<file path="src/rtl/parity_group_ecc.sv">
// rtl/parity_group_ecc.sv - group-parity encoder/decoder with optional error log
//
// Two independent one-stage pipelined channels:
//   encode: DATA_WIDTH word in -> {data, parity[NG-1:0]} codeword out
//   decode: codeword in -> data field, per-group mismatch flags out
// Parity bit g covers data[g*GROUP_WIDTH +: GROUP_WIDTH]. Even parity is the
// XOR of the group; odd parity inverts it. The decoder never corrects data.
//
// Optional feature macro: PARITY_GROUP_ECC_ERR_LOG_EN
//   defined     - saturating error counter, sticky flag and first-error group
//                 capture, all updated when an errored codeword is accepted
//   not defined - err_count/err_sticky/err_first_group tied to 0, clr_err
//                 ignored, no log registers
//
// Ports:
//   clk, rst_n                     clock, asynchronous active-low reset
//   enc_valid_in/enc_ready_out     encoder input handshake
//   enc_data_in                    word to encode
//   enc_valid_out/enc_ready_in     encoder output handshake
//   enc_codeword_out               {data, parity}
//   dec_valid_in/dec_ready_out     decoder input handshake
//   dec_codeword_in                {data, parity}
//   dec_valid_out/dec_ready_in     decoder output handshake
//   dec_data_out                   received data field, uncorrected
//   dec_err_groups, dec_err        per-group mismatch flags and their OR
//   clr_err                        synchronous clear of the error log
//   err_count, err_sticky,
//   err_first_group                error log outputs

module parity_group_ecc #(
    parameter int DATA_WIDTH  = 32,
    parameter int GROUP_WIDTH = 8,
    parameter int ODD_PARITY  = 0,
    parameter int CNT_WIDTH   = 16,
    localparam int NG         = DATA_WIDTH / GROUP_WIDTH,
    localparam int GW_IDX     = (NG > 1) ? $clog2(NG) : 1
) (
    input  logic                     clk,
    input  logic                     rst_n,

    input  logic                     enc_valid_in,
    output logic                     enc_ready_out,
    input  logic [DATA_WIDTH-1:0]    enc_data_in,
    output logic                     enc_valid_out,
    input  logic                     enc_ready_in,
    output logic [DATA_WIDTH+NG-1:0] enc_codeword_out,

    input  logic                     dec_valid_in,
    output logic                     dec_ready_out,
    input  logic [DATA_WIDTH+NG-1:0] dec_codeword_in,
    output logic                     dec_valid_out,
    input  logic                     dec_ready_in,
    output logic [DATA_WIDTH-1:0]    dec_data_out,
    output logic [NG-1:0]            dec_err_groups,
    output logic                     dec_err,

    input  logic                     clr_err,
    output logic [CNT_WIDTH-1:0]     err_count,
    output logic                     err_sticky,
    output logic [GW_IDX-1:0]        err_first_group
);

    localparam int  CW_WIDTH = DATA_WIDTH + NG;
    localparam logic ODD_BIT = (ODD_PARITY != 0);

    // Parity of every group at once, already adjusted for odd/even sense.
    function automatic logic [NG-1:0] group_parity(input logic [DATA_WIDTH-1:0] data);
        logic [NG-1:0] p;
        p = '0;
        for (int g = 0; g < NG; g++) begin
            p[g] = (^data[g*GROUP_WIDTH +: GROUP_WIDTH]) ^ ODD_BIT;
        end
        return p;
    endfunction

    // ------------------------------------------------------------------
    // Encode channel
    // ------------------------------------------------------------------
    logic                enc_valid_q, enc_valid_d;
    logic [CW_WIDTH-1:0] enc_codeword_q, enc_codeword_d;

    // The stage can take a word when it is empty or its word leaves this cycle.
    assign enc_ready_out = !enc_valid_q || enc_ready_in;

    always_comb begin
        enc_valid_d    = enc_valid_q;
        enc_codeword_d = enc_codeword_q;
        if (enc_ready_out) begin
            // Either refill with a new word or go empty after the transfer.
            enc_valid_d = enc_valid_in;
            if (enc_valid_in) begin
                enc_codeword_d = {enc_data_in, group_parity(enc_data_in)};
            end
        end
    end

    always_ff @(posedge clk or negedge rst_n) begin
        if (!rst_n) begin
            enc_valid_q    <= 1'b0;
            enc_codeword_q <= '0;
        end else begin
            enc_valid_q    <= enc_valid_d;
            enc_codeword_q <= enc_codeword_d;
        end
    end

    assign enc_valid_out    = enc_valid_q;
    assign enc_codeword_out = enc_codeword_q;

    // ------------------------------------------------------------------
    // Decode channel
    // ------------------------------------------------------------------
    logic [DATA_WIDTH-1:0] dec_rx_data;
    logic [NG-1:0]         dec_rx_parity;
    logic [NG-1:0]         dec_err_in;
    logic                  dec_accept;

    assign dec_rx_data   = dec_codeword_in[CW_WIDTH-1:NG];
    assign dec_rx_parity = dec_codeword_in[NG-1:0];
    assign dec_err_in    = group_parity(dec_rx_data) ^ dec_rx_parity;

    logic                  dec_valid_q, dec_valid_d;
    logic [DATA_WIDTH-1:0] dec_data_q, dec_data_d;
    logic [NG-1:0]         dec_err_groups_q, dec_err_groups_d;

    assign dec_ready_out = !dec_valid_q || dec_ready_in;
    assign dec_accept    = dec_valid_in && dec_ready_out;

    always_comb begin
        dec_valid_d      = dec_valid_q;
        dec_data_d       = dec_data_q;
        dec_err_groups_d = dec_err_groups_q;
        if (dec_ready_out) begin
            dec_valid_d = dec_valid_in;
            if (dec_valid_in) begin
                dec_data_d       = dec_rx_data;
                dec_err_groups_d = dec_err_in;
            end
        end
    end

    always_ff @(posedge clk or negedge rst_n) begin
        if (!rst_n) begin
            dec_valid_q      <= 1'b0;
            dec_data_q       <= '0;
            dec_err_groups_q <= '0;
        end else begin
            dec_valid_q      <= dec_valid_d;
            dec_data_q       <= dec_data_d;
            dec_err_groups_q <= dec_err_groups_d;
        end
    end

    assign dec_valid_out  = dec_valid_q;
    assign dec_data_out   = dec_data_q;
    assign dec_err_groups = dec_err_groups_q;
    assign dec_err        = |dec_err_groups_q;

    // ------------------------------------------------------------------
    // Error log
    // ------------------------------------------------------------------
`ifdef PARITY_GROUP_ECC_ERR_LOG_EN
    logic [CNT_WIDTH-1:0] err_count_q, err_count_d;
    logic                 err_sticky_q, err_sticky_d;
    logic [GW_IDX-1:0]    err_first_group_q, err_first_group_d;
    logic [GW_IDX-1:0]    dec_low_idx;

    // Lowest set index: scan downwards so the last hit is the smallest index.
    always_comb begin
        dec_low_idx = '0;
        for (int g = NG - 1; g >= 0; g--) begin
            if (dec_err_in[g]) begin
                dec_low_idx = GW_IDX'(g);
            end
        end
    end

    // The log is driven from the input side, so it moves on the same edge the
    // errored word enters the decoder stage rather than when it leaves.
    always_comb begin
        err_count_d       = err_count_q;
        err_sticky_d      = err_sticky_q;
        err_first_group_d = err_first_group_q;
        // Clear first so a word accepted alongside the clear is still logged.
        if (clr_err) begin
            err_count_d       = '0;
            err_sticky_d      = 1'b0;
            err_first_group_d = '0;
        end
        if (dec_accept && (|dec_err_in)) begin
            if (!err_sticky_d) begin
                err_first_group_d = dec_low_idx;
            end
            err_sticky_d = 1'b1;
            if (err_count_d != {CNT_WIDTH{1'b1}}) begin
                err_count_d = err_count_d + {{(CNT_WIDTH-1){1'b0}}, 1'b1};
            end
        end
    end

    always_ff @(posedge clk or negedge rst_n) begin
        if (!rst_n) begin
            err_count_q       <= '0;
            err_sticky_q      <= 1'b0;
            err_first_group_q <= '0;
        end else begin
            err_count_q       <= err_count_d;
            err_sticky_q      <= err_sticky_d;
            err_first_group_q <= err_first_group_d;
        end
    end

    assign err_count       = err_count_q;
    assign err_sticky      = err_sticky_q;
    assign err_first_group = err_first_group_q;
`else
    logic unused_log_inputs;

    assign unused_log_inputs = clr_err ^ dec_accept;
    assign err_count         = '0;
    assign err_sticky        = 1'b0;
    assign err_first_group   = '0;
`endif

endmodule

</file>
<file path="config.mk">
export PLATFORM = ihp-sg13g2
export DESIGN_NAME = parity_group_ecc
export DESIGN_NICKNAME = d
export VERILOG_FILES = /design/src/rtl/parity_group_ecc.sv
export SDC_FILE = /design/constraint.sdc
export NUM_CORES = 1
export LEC_CHECK = 0
export CAP_MARGIN = 25
export CORE_UTILIZATION = 29
export CTS_CLUSTER_DIAMETER = 60
export CTS_CLUSTER_SIZE = 8
export DETAILED_ROUTE_END_ITERATION = 8
export DONT_BUFFER_PORTS = 1
export SLEW_MARGIN = 0
export SYNTH_ARGS = -nofsm -noshare
export SYNTH_HDL_FRONTEND = slang
export SYNTH_SLANG_ARGS = --single-unit
</file>
<file path="constraint.sdc">
create_clock -name clk -period 1.5 [get_ports clk]
set_clock_uncertainty 0.15 [all_clocks]
set_input_delay 0.3 -clock clk [delete_from_list [all_inputs] [get_ports clk]]
set_output_delay 0.3 -clock clk [all_outputs]
set_load 0.01 [all_outputs]
</file>
==> results of run 1 <==
==> report_power, final <==
group	internal, uW	switching (uW)	total [uW]
Clock	1600	677	2280
Combinational	373	209	582
Sequential	3040	241	3280
Total	5020	1130	6140
==> per-layer routing <==
layer | track usage | part of all wire
Metal2 | 0.152 | 0.60
Metal3 | 0.0790 | 0.40
Metal4 | 0.000954 | 0.0054
Metal5 | 0 | 0
==> registers in the layout (all words and copies together), names as in the netlist <==
register          flops
enc_valid_out         1
dec_data_out         32
dec_valid_out         1
enc_codeword_out     36
dec_err_groups        4
==> logic make-up after synthesis <==
kind of cell	Yosys count	share of synthesized area
DFF	74	0.585
muxes	64	0.188
xor gates and xnor gates	60	0.141
buffers and inverters	27	0.0527
and+or+nand+nor	15	0.0211
AOI/OAI and AO/OA	8	0.0117
other	1	0.00117
==> timing repair <==
| action | CTS | global route |
|---|---|---|
| endpoints found under the setup margin | 0 | 0 |
| hold endpoints to repair | 103 | 3 |
| hold buffers | 66 | 4 |
==> worst paths after layout <==
check                                          from                    to  slack [ps]  cells past startpoint
worst max-delay path                          rst_n   enc_codeword_out[3]         180                      1
worst min-delay path                          rst_n  enc_codeword_out[24]          60                      1
worst max register to register        enc_valid_out  enc_codeword_out[23]         260                      4
worst min register to register  enc_codeword_out[1]   enc_codeword_out[1]         170                      2
max in group clk                      enc_valid_out  enc_codeword_out[23]         260                      4
min in group clk                       enc_ready_in         enc_valid_out          80                      2
==> area by class of cell <==
class,instances,area (um2),area share
Sequential cell,74,3630,0.448
Multi-Input combinational cell,147,2240,0.276
Timing Repair Buffer,82,1310,0.162
Clock buffer,17,749,0.0926
Tie cell,19,138,0.0170
Clock inverter,6,32.7,0.00404
==> cell usage after synthesis <==
| cell | count |
|---|---|
| nand2_1 | 8 |
| dfrbpq_1 | 74 |
| xor2_1 | 4 |
| nand2b_1 | 4 |
| o21ai_1 | 8 |
| buf_8 | 8 |
| buf_1 | 19 |
| or4_1 | 1 |
| tielo | 1 |
| xnor2_1 | 56 |
| nand2_2 | 2 |
| mux2_2 | 1 |
| mux2_1 | 63 |
==> through the flow <==
step / std cells / util / area [um2] / power, uW / setup WS, ps
final: 345 / 0.387 / 8090 / 6140 / 185
after global routing: 345 / 0.387 / 8090 / 6370 / 135
after CTS: 341 / 0.383 / 8000 / 6180 / 244
after detailed placement: 252 / 0.294 / 6140 / 3750 / 142
after global placement: 252 / 0.294 / 6140 / 3740 / 175
after floorplan: 267 / - / 6330 / 3620 / 393
==> flow_metrics.py, run 1 <==
metrics = {
    "grt": {
        "grt_pass1_vias": 2295,
        "grt_usage": 0.0557,
        "grt.overflow.total": 0,
        "grt_pass1_wl_mm": 19.7,
        "antenna_found_initial": 0,
        "grt_max_degree": 75,
    },
    "final_layout": {
        "layout_commonest_cell": "dfrbpq_1",
        "n_antenna_cell": 0,
        "fillCellCount": 1218,
        "layout_common_cells": "dfrbpq_1 (74), dlygate4sd3_1 (69), mux2_1 (63)",
        "areaGrowthSynthToFinish_pct": 30.6,
        "nets": 416,
        "drive_gt1_frac": 0.0783,
    },
    "routing": {
        "dr_wl_metal3_mm": 5.39,
        "dr.pass1.iters": 4,
        "drc": 0,
        "wl_metal2_mm": 8.15,
        "vias": 2052,
        "avgRoutedWirePerCell_um": 39.5,
        "wl_mm": 13.6,
        "drtIter0Drc": 83,
        "metal4WireLength_um": 73,
        "ant_nets": 0,
        "via_per_inst": 5.95,
    },
    "floorplan": {
        "die-width_um": 181,
        "die_y_um": 181,
        "ios": 171,
        "core_um2": 20900,
        "start_util": 0.297,
        "dieArea_um2": 32800,
        "rows": 38,
        "tap_cells": 0,
    },
    "critical_path": {
        "slowest_stage": "dlygate4sd3_1",
        "crit_fanout": 26,
        "path_cells": "dlygate4sd3_1",
        "endpoint_kind": "asynchronous set/reset pin",
        "cp_slowest_stage_delay_ps": 840,
        "crit_family": "buffers and inverters",
        "path_class": "in2async",
        "required_ps": 1330,
        "path_buf_inv": 1,
        "start_kind": "primary input",
        "arrival_ps": 1150,
    },
    "synth": {
        "synthCells": 249,
        "avgSynthCellArea_um2": 24.9,
        "ys_seq_elements": 74,
        "ys_types": 13,
        "synth_top_cell_area_share": 0.585,
        "synth_seq_area_share": 0.585,
        "netlist_area_um2": 6200,
        "synthTopCellsByArea": "dfrbpq_1 (59%), mux2_1 (18%), xnor2_1 (13%)",
        "yosysTopAreaCell": "dfrbpq_1",
        "yosysWarnings": 1,
    },
    "sta": {
        "fmax_ghz": 0.760,
        "whs_ps": 59.7,
        "relSlewSlack": 0.713,
        "finalMaxSlewViolations": 0,
        "max_slew.worst_pin.slew_ps": 719,
        "period_share": 0.877,
        "min_period_ps": 1320,
        "tns_ps": 0,
        "rsz0062_at_grt": "false",
        "drv_fanout": 4,
        "setup_violations": 0,
        "finalHoldViolCount": 0,
    },
    "clock_tree": {
        "cts_setup_buffers": 0,
        "h-tree-depth": 4,
        "path_clk_slew_ps": 30,
        "clock-root-buffer": "buf_8",
        "clockBufferDepth": 2,
        "clk_latency_ps": 290,
        "numCtsBuffers": 17,
        "cts_tree": "built",
        "cts_sinks": 74,
        "cts_resized": 0,
    },
    "job": {
        "drv_cap": 0,
    },
    "outcome": {
        "violations": "max-fanout violations",
        "outcome": "finished, violations left",
    },
    "placed_design": {
        "place.gp.congestion": 0.556,
        "io_buffers": 0,
        "dp_hpwl_mm": 9.64,
    },
    "pwr": {
        "worst_ir_drop_vdd_mv": 7.89,
        "power_density_nw_per_um2": 759,
        "p_leak_uw": 0.880,
    },
    "min_path": {
        "hold_class": "in2async",
    },
}
(Power assumes the default switching activity.)
==> run 2, diff against run 1 <==
==> constraint.sdc (replaced) <==
create_clock -name clk -period 1.5 [get_ports clk]
set_clock_uncertainty 0.15 [all_clocks]
set_input_delay 0.3 -clock clk [delete_from_list [all_inputs] [get_ports clk]]
set_output_delay 0.3 -clock clk [all_outputs]
set_load 0.02 [all_outputs]
==> run 2 against run 1 <==
The flow finishes with violations (negative hold slack, max-fanout violations); routed wire length decreased by 1.4%; via count decreased by 0.15%; core utilization fell by 0.36 points; register-to-register slack better by 30 ps; largest cell class unchanged; highest routed layer unchanged; combinational power shrank 3%; critical path type is now reg2out; sequential share of layout area increased by 0.43 points; critical endpoint is now dec_err; sequential power up 4%; maximum frequency increased by 1.5%; count of clock-buffer cells in the layout unchanged; power up 1.6%; first-iteration DRC count is 9.6% higher; global-route usage is essentially flat.
==> flow_metrics.py, run 2 (same netlist as run 1, synthesis figures left out) <==
metrics = {
    "outcome": {
        "outcome": "finished, violations left",
        "violations": "negative hold slack, max-fanout violations",
    },
    "critical_path": {
        "cp_slowest_stage_delay_ps": 300,
        "endpoint_kind": "primary output",
        "slowest_stage": "or4_1",
        "arrival_ps": 850,
        "path_buf_inv": 0,
        "crit_family": "simple AND/OR/NAND/NOR gates",
        "path_cells": "or4_1",
        "required_ps": 1050,
        "start_kind": "register",
        "crit_fanout": 3,
        "path_class": "reg2out",
    },
    "final_layout": {
        "layout_common_cells": "dfrbpq_1 (74), dlygate4sd3_1 (67), mux2_1 (63)",
        "drive_gt1_frac": 0.0758,
        "n_antenna_cell": 0,
        "final_util": 0.384,
        "layout_commonest_cell": "dfrbpq_1",
        "nets": 414,
        "final_area_um2": 8020,
        "fillCellCount": 1205,
        "areaGrowthSynthToFinish_pct": 29.4,
        "largest_reg_flops": 36,
    },
    "sta": {
        "relSlewSlack": 0.905,
        "whs_ps": -29.4,
        "worst_slack_ps": 204,
        "period_share": 0.864,
        "finalHoldViolCount": 68,
        "max_slew.worst_pin.slew_ps": 237,
        "drv_fanout": 1,
        "finalMaxSlewViolations": 0,
        "fmax_ghz": 0.771,
        "setup_violations": 0,
        "rsz0062_at_grt": "false",
        "min_period_ps": 1300,
        "tns_ps": 0,
    },
    "grt": {
        "grt_pass1_wl_mm": 19.5,
        "grt_usage": 0.0553,
        "grt_max_degree": 75,
        "grt.overflow.total": 0,
        "grt_pass1_vias": 2304,
        "antenna_found_initial": 0,
    },
    "clock_tree": {
        "numCtsBuffers": 17,
        "clock-root-buffer": "buf_8",
        "cts_setup_buffers": 0,
        "path_clk_slew_ps": 30,
        "cts_tree": "built",
        "cts_sinks": 74,
        "h-tree-depth": 4,
        "clk_latency_ps": 290,
        "clockBufferDepth": 2,
    },
    "job": {
        "drv_cap": 0,
    },
    "placed_design": {
        "place.gp.congestion": 0.555,
        "place_ws_ps": 247,
        "dp_hpwl_mm": 9.47,
        "io_buffers": 0,
        "place_area_um2": 6140,
    },
    "floorplan": {
        "ios": 171,
        "die_y_um": 181,
        "tap_cells": 0,
        "start_util": 0.297,
        "rows": 38,
        "core_um2": 20900,
        "die-width_um": 181,
        "dieArea_um2": 32800,
    },
    "routing": {
        "vias": 2049,
        "drtIter0Drc": 91,
        "via_per_inst": 5.97,
        "dr.pass1.iters": 4,
        "avgRoutedWirePerCell_um": 39.1,
        "wl_mm": 13.4,
        "ant_nets": 0,
        "drc": 0,
    },
    "pwr": {
        "worst_ir_drop_vdd_mv": 6.78,
        "total_power_uw": 6240,
        "power_density_nw_per_um2": 778,
        "p_leak_uw": 0.886,
    },
    "min_path": {
        "hold_class": "in2async",
    },
}
-- run 2: power by group --
| part | switching, uW | total (uW) | internal, uW |
|---|---|---|---|
| Sequential | 359 | 3400 | 3040 |
| Clock | 669 | 2280 | 1610 |
| Combinational | 201 | 566 | 364 |
| Total | 1230 | 6240 | 5010 |
-- run 2: through the flow --
step / std cells / hold WS, ps
floorplan: 267 / 170
global placement: 253 / 204
detailed placement: 253 / 207
CTS: 342 / -37.1
global route: 343 / 6.57
finish: 343 / -29.4
-- run 2: what timing repair did --
item | 4_1_cts | 5_1_grt
endpoints found under the hold margin | 102 | 6
endpoints found under the setup margin | 0 | 0
gates resized for setup | 0 | 0
hold buffers | 66 | 1
-- run 2: layout make-up --
cell class	count	area, um2	area share
Tie cell	19	138	0.0172
Sequential cell	74	3630	0.452
Multi-Input combinational cell	147	2240	0.279
Clock buffer	17	749	0.0935
Clock inverter	6	32.7	0.00407
Timing Repair Buffer	80	1230	0.154
-- run 2: worst reg2reg max path: stages (launching register included) --
cell and delay, ps:
dfrbpq_1 240, nand2b_1 110, nand2_2 120, buf_1 250
mux2_1 220
-- run 2: per-layer routing --
layer,vias up,GRT usage,wire length [um]
Metal3,23,0.0782,5230
Metal5,-,0,0
Metal1,1041,-,-
Metal4,0,0.00300,281
Metal2,985,0.149,7910
-- run 2: worst paths after layout --
check / from / endpoint / slack (ps) / cells after the start
worst max-delay path: dec_err_groups[2] / dec_err / 200 / 1
min in group clk: dec_codeword_in[14] / dec_err_groups[1] / 90 / 3
worst min-delay path: rst_n / dec_data_out[28] / -30 / 0
max in group asynchronous: rst_n / enc_codeword_out[28] / 680 / 1
worst max register to register: enc_valid_out / enc_codeword_out[8] / 290 / 4
worst min register to register: enc_codeword_out[1] / enc_codeword_out[1] / 200 / 2
==> run 3, diff against run 2 <==
--- a/config.mk
+++ b/config.mk
@@ -6,7 +6,7 @@
 export NUM_CORES = 1
 export LEC_CHECK = 0
 export CAP_MARGIN = 25
-export CORE_UTILIZATION = 29
+export CORE_UTILIZATION = 45
 export CTS_CLUSTER_DIAMETER = 60
 export CTS_CLUSTER_SIZE = 8
 export DETAILED_ROUTE_END_ITERATION = 8
==> run 3 against run 2 <==
The run still ends with negative hold slack, max-fanout violations unresolved; clock power decreased by 41%; flip-flop and latch count unchanged; cell area fell by 4.4%; highest routed layer unchanged.
==> flow_metrics.py, run 3 (same netlist as run 1, synthesis figures left out) <==
metrics = {
    "outcome": {
        "outcome": "finished, violations left",
        "violations": "negative hold slack, max-fanout violations",
    },
    "sta": {
        "finalMaxSlewViolations": 0,
        "min_period_ps": 1330,
        "tns_ps": 0,
        "setup_violations": 0,
        "rsz0062_at_grt": "false",
        "max_slew.worst_pin.slew_ps": 207,
        "fmax_ghz": 0.750,
        "whs_ps": -75.2,
        "period_share": 0.888,
        "relSlewSlack": 0.918,
        "drv_fanout": 1,
        "finalHoldViolCount": 74,
    },
    "critical_path": {
        "path_class": "reg2out",
        "reg2regPathDepth": 5,
        "required_ps": 1050,
        "r2r_start": "dec_valid_out",
        "cp_slowest_stage_delay_ps": 320,
        "path_cells": "or4_1",
        "path_buf_inv": 0,
        "slowest_stage": "or4_1",
        "r2r_setup_slack_ps": 270,
        "crit_fanout": 3,
        "endpoint_kind": "primary output",
        "r2r-end": "dec_data_out[16]",
        "start_kind": "register",
        "crit_family": "simple AND/OR/NAND/NOR gates",
        "arrival_ps": 880,
    },
    "floorplan": {
        "core_um2": 13200,
        "die_y_um": 152,
        "ios": 171,
        "rows": 30,
        "dieArea_um2": 23200,
        "start_util": 0.468,
        "die-width_um": 152,
        "tap_cells": 0,
    },
    "final_layout": {
        "nets": 416,
        "layout_common_cells": "dfrbpq_1 (74), dlygate4sd3_1 (66), mux2_1 (63)",
        "drive_gt1_frac": 0.0783,
        "largest_reg_flops": 36,
        "areaGrowthSynthToFinish_pct": 23.7,
        "final_util": 0.579,
        "layout_commonest_cell": "dfrbpq_1",
        "final_area_um2": 7660,
        "n_antenna_cell": 0,
    },
    "routing": {
        "dr.pass1.iters": 3,
        "vias": 2009,
        "wl_metal2_mm": 6.53,
        "via_per_inst": 5.82,
        "drtIter0Drc": 59,
        "avgRoutedWirePerCell_um": 36.3,
        "dr_wl_metal3_mm": 5.85,
        "drc": 0,
        "ant_nets": 0,
        "metal4WireLength_um": 148,
        "wl_mm": 12.5,
    },
    "clock_tree": {
        "clock-root-buffer": "buf_4",
        "clockBufferDepth": 2,
        "cts_resized": 0,
        "h-tree-depth": 4,
        "ctsHoldBuffers": 66,
        "path_clk_slew_ps": 30,
        "cts_tree": "built",
        "clk_latency_ps": 320,
        "cts_sinks": 74,
        "numCtsBuffers": 17,
        "cts_setup_buffers": 0,
    },
    "placed_design": {
        "dp_hpwl_mm": 8.82,
        "place_area_um2": 6160,
        "io_buffers": 0,
        "place.gp.congestion": 0.539,
    },
    "pwr": {
        "worst_ir_drop_vdd_mv": 10.1,
        "total_power_uw": 5280,
        "power_density_nw_per_um2": 690,
        "p_leak_uw": 0.423,
    },
    "grt": {
        "grt_pass1_wl_mm": 18.8,
        "grt_usage": 0.0746,
        "grt_pass1_vias": 2303,
        "antenna_found_initial": 0,
        "grt.overflow.total": 0,
        "grt_max_degree": 75,
    },
    "job": {
        "drv_cap": 0,
    },
    "min_path": {
        "hold_class": "in2async",
    },
}
## run 3: cell count changes in the layout (fill, tap and decap cells not counted)
| cell | before | now |
|---|---|---|
| buf_4 | 1 | 4 |
| buf_8 | 3 | 17 |
| buf_16 | 16 | 0 |
| buf_1 | 7 | 9 |
| dlygate4sd3_1 | 67 | 66 |
## run 3: worst max path at each step
| stage | cells past startpoint | slack (ps) | startpoint | end |
|---|---|---|---|---|
| floorplan | 4 | 330 | dec_ready_in | dec_data_out[24] |
| global placement | 5 | 260 | dec_ready_in | dec_data_out[16] |
| detailed placement | 5 | 250 | dec_ready_in | dec_data_out[16] |
| CTS | 1 | 160 | dec_err_groups[2] | dec_err |
| global route | 1 | 110 | dec_err_groups[3] | dec_err |
| finish | 1 | 170 | dec_err_groups[2] | dec_err |
## run 3: through the flow
stage / hold WS, ps / cells / setup WS [ps]
2_1_floorplan: 170 / 267 / 327
3_3_place_gp: 204 / 256 / 265
3_5_place_dp: 207 / 256 / 249
4_1_cts: -66.8 / 345 / 155
5_1_grt: -95.4 / 345 / 110
6_report: -75.2 / 345 / 167
## run 3: final cells by class
type,count,area (um2)
Clock buffer,17,392
Timing Repair Buffer,82,1240
Tie cell,19,138
Multi-Input combinational cell,147,2240
Clock inverter,6,32.7
Sequential cell,74,3630
Fill cell,616,5560
## run 3: power by group
| group | internal (uW) | switching (uW) |
|---|---|---|
| Clock | 814 | 525 |
| Combinational | 364 | 195 |
| Sequential | 3040 | 351 |
## run 3: metal layers
metal   part of all wire  global-route usage  up-vias
Metal2              0.52               0.180      951
Metal5                 0                   0        -
Metal1                 -                   -     1044
Metal4             0.012             0.00352        0
Metal3              0.47               0.122       14
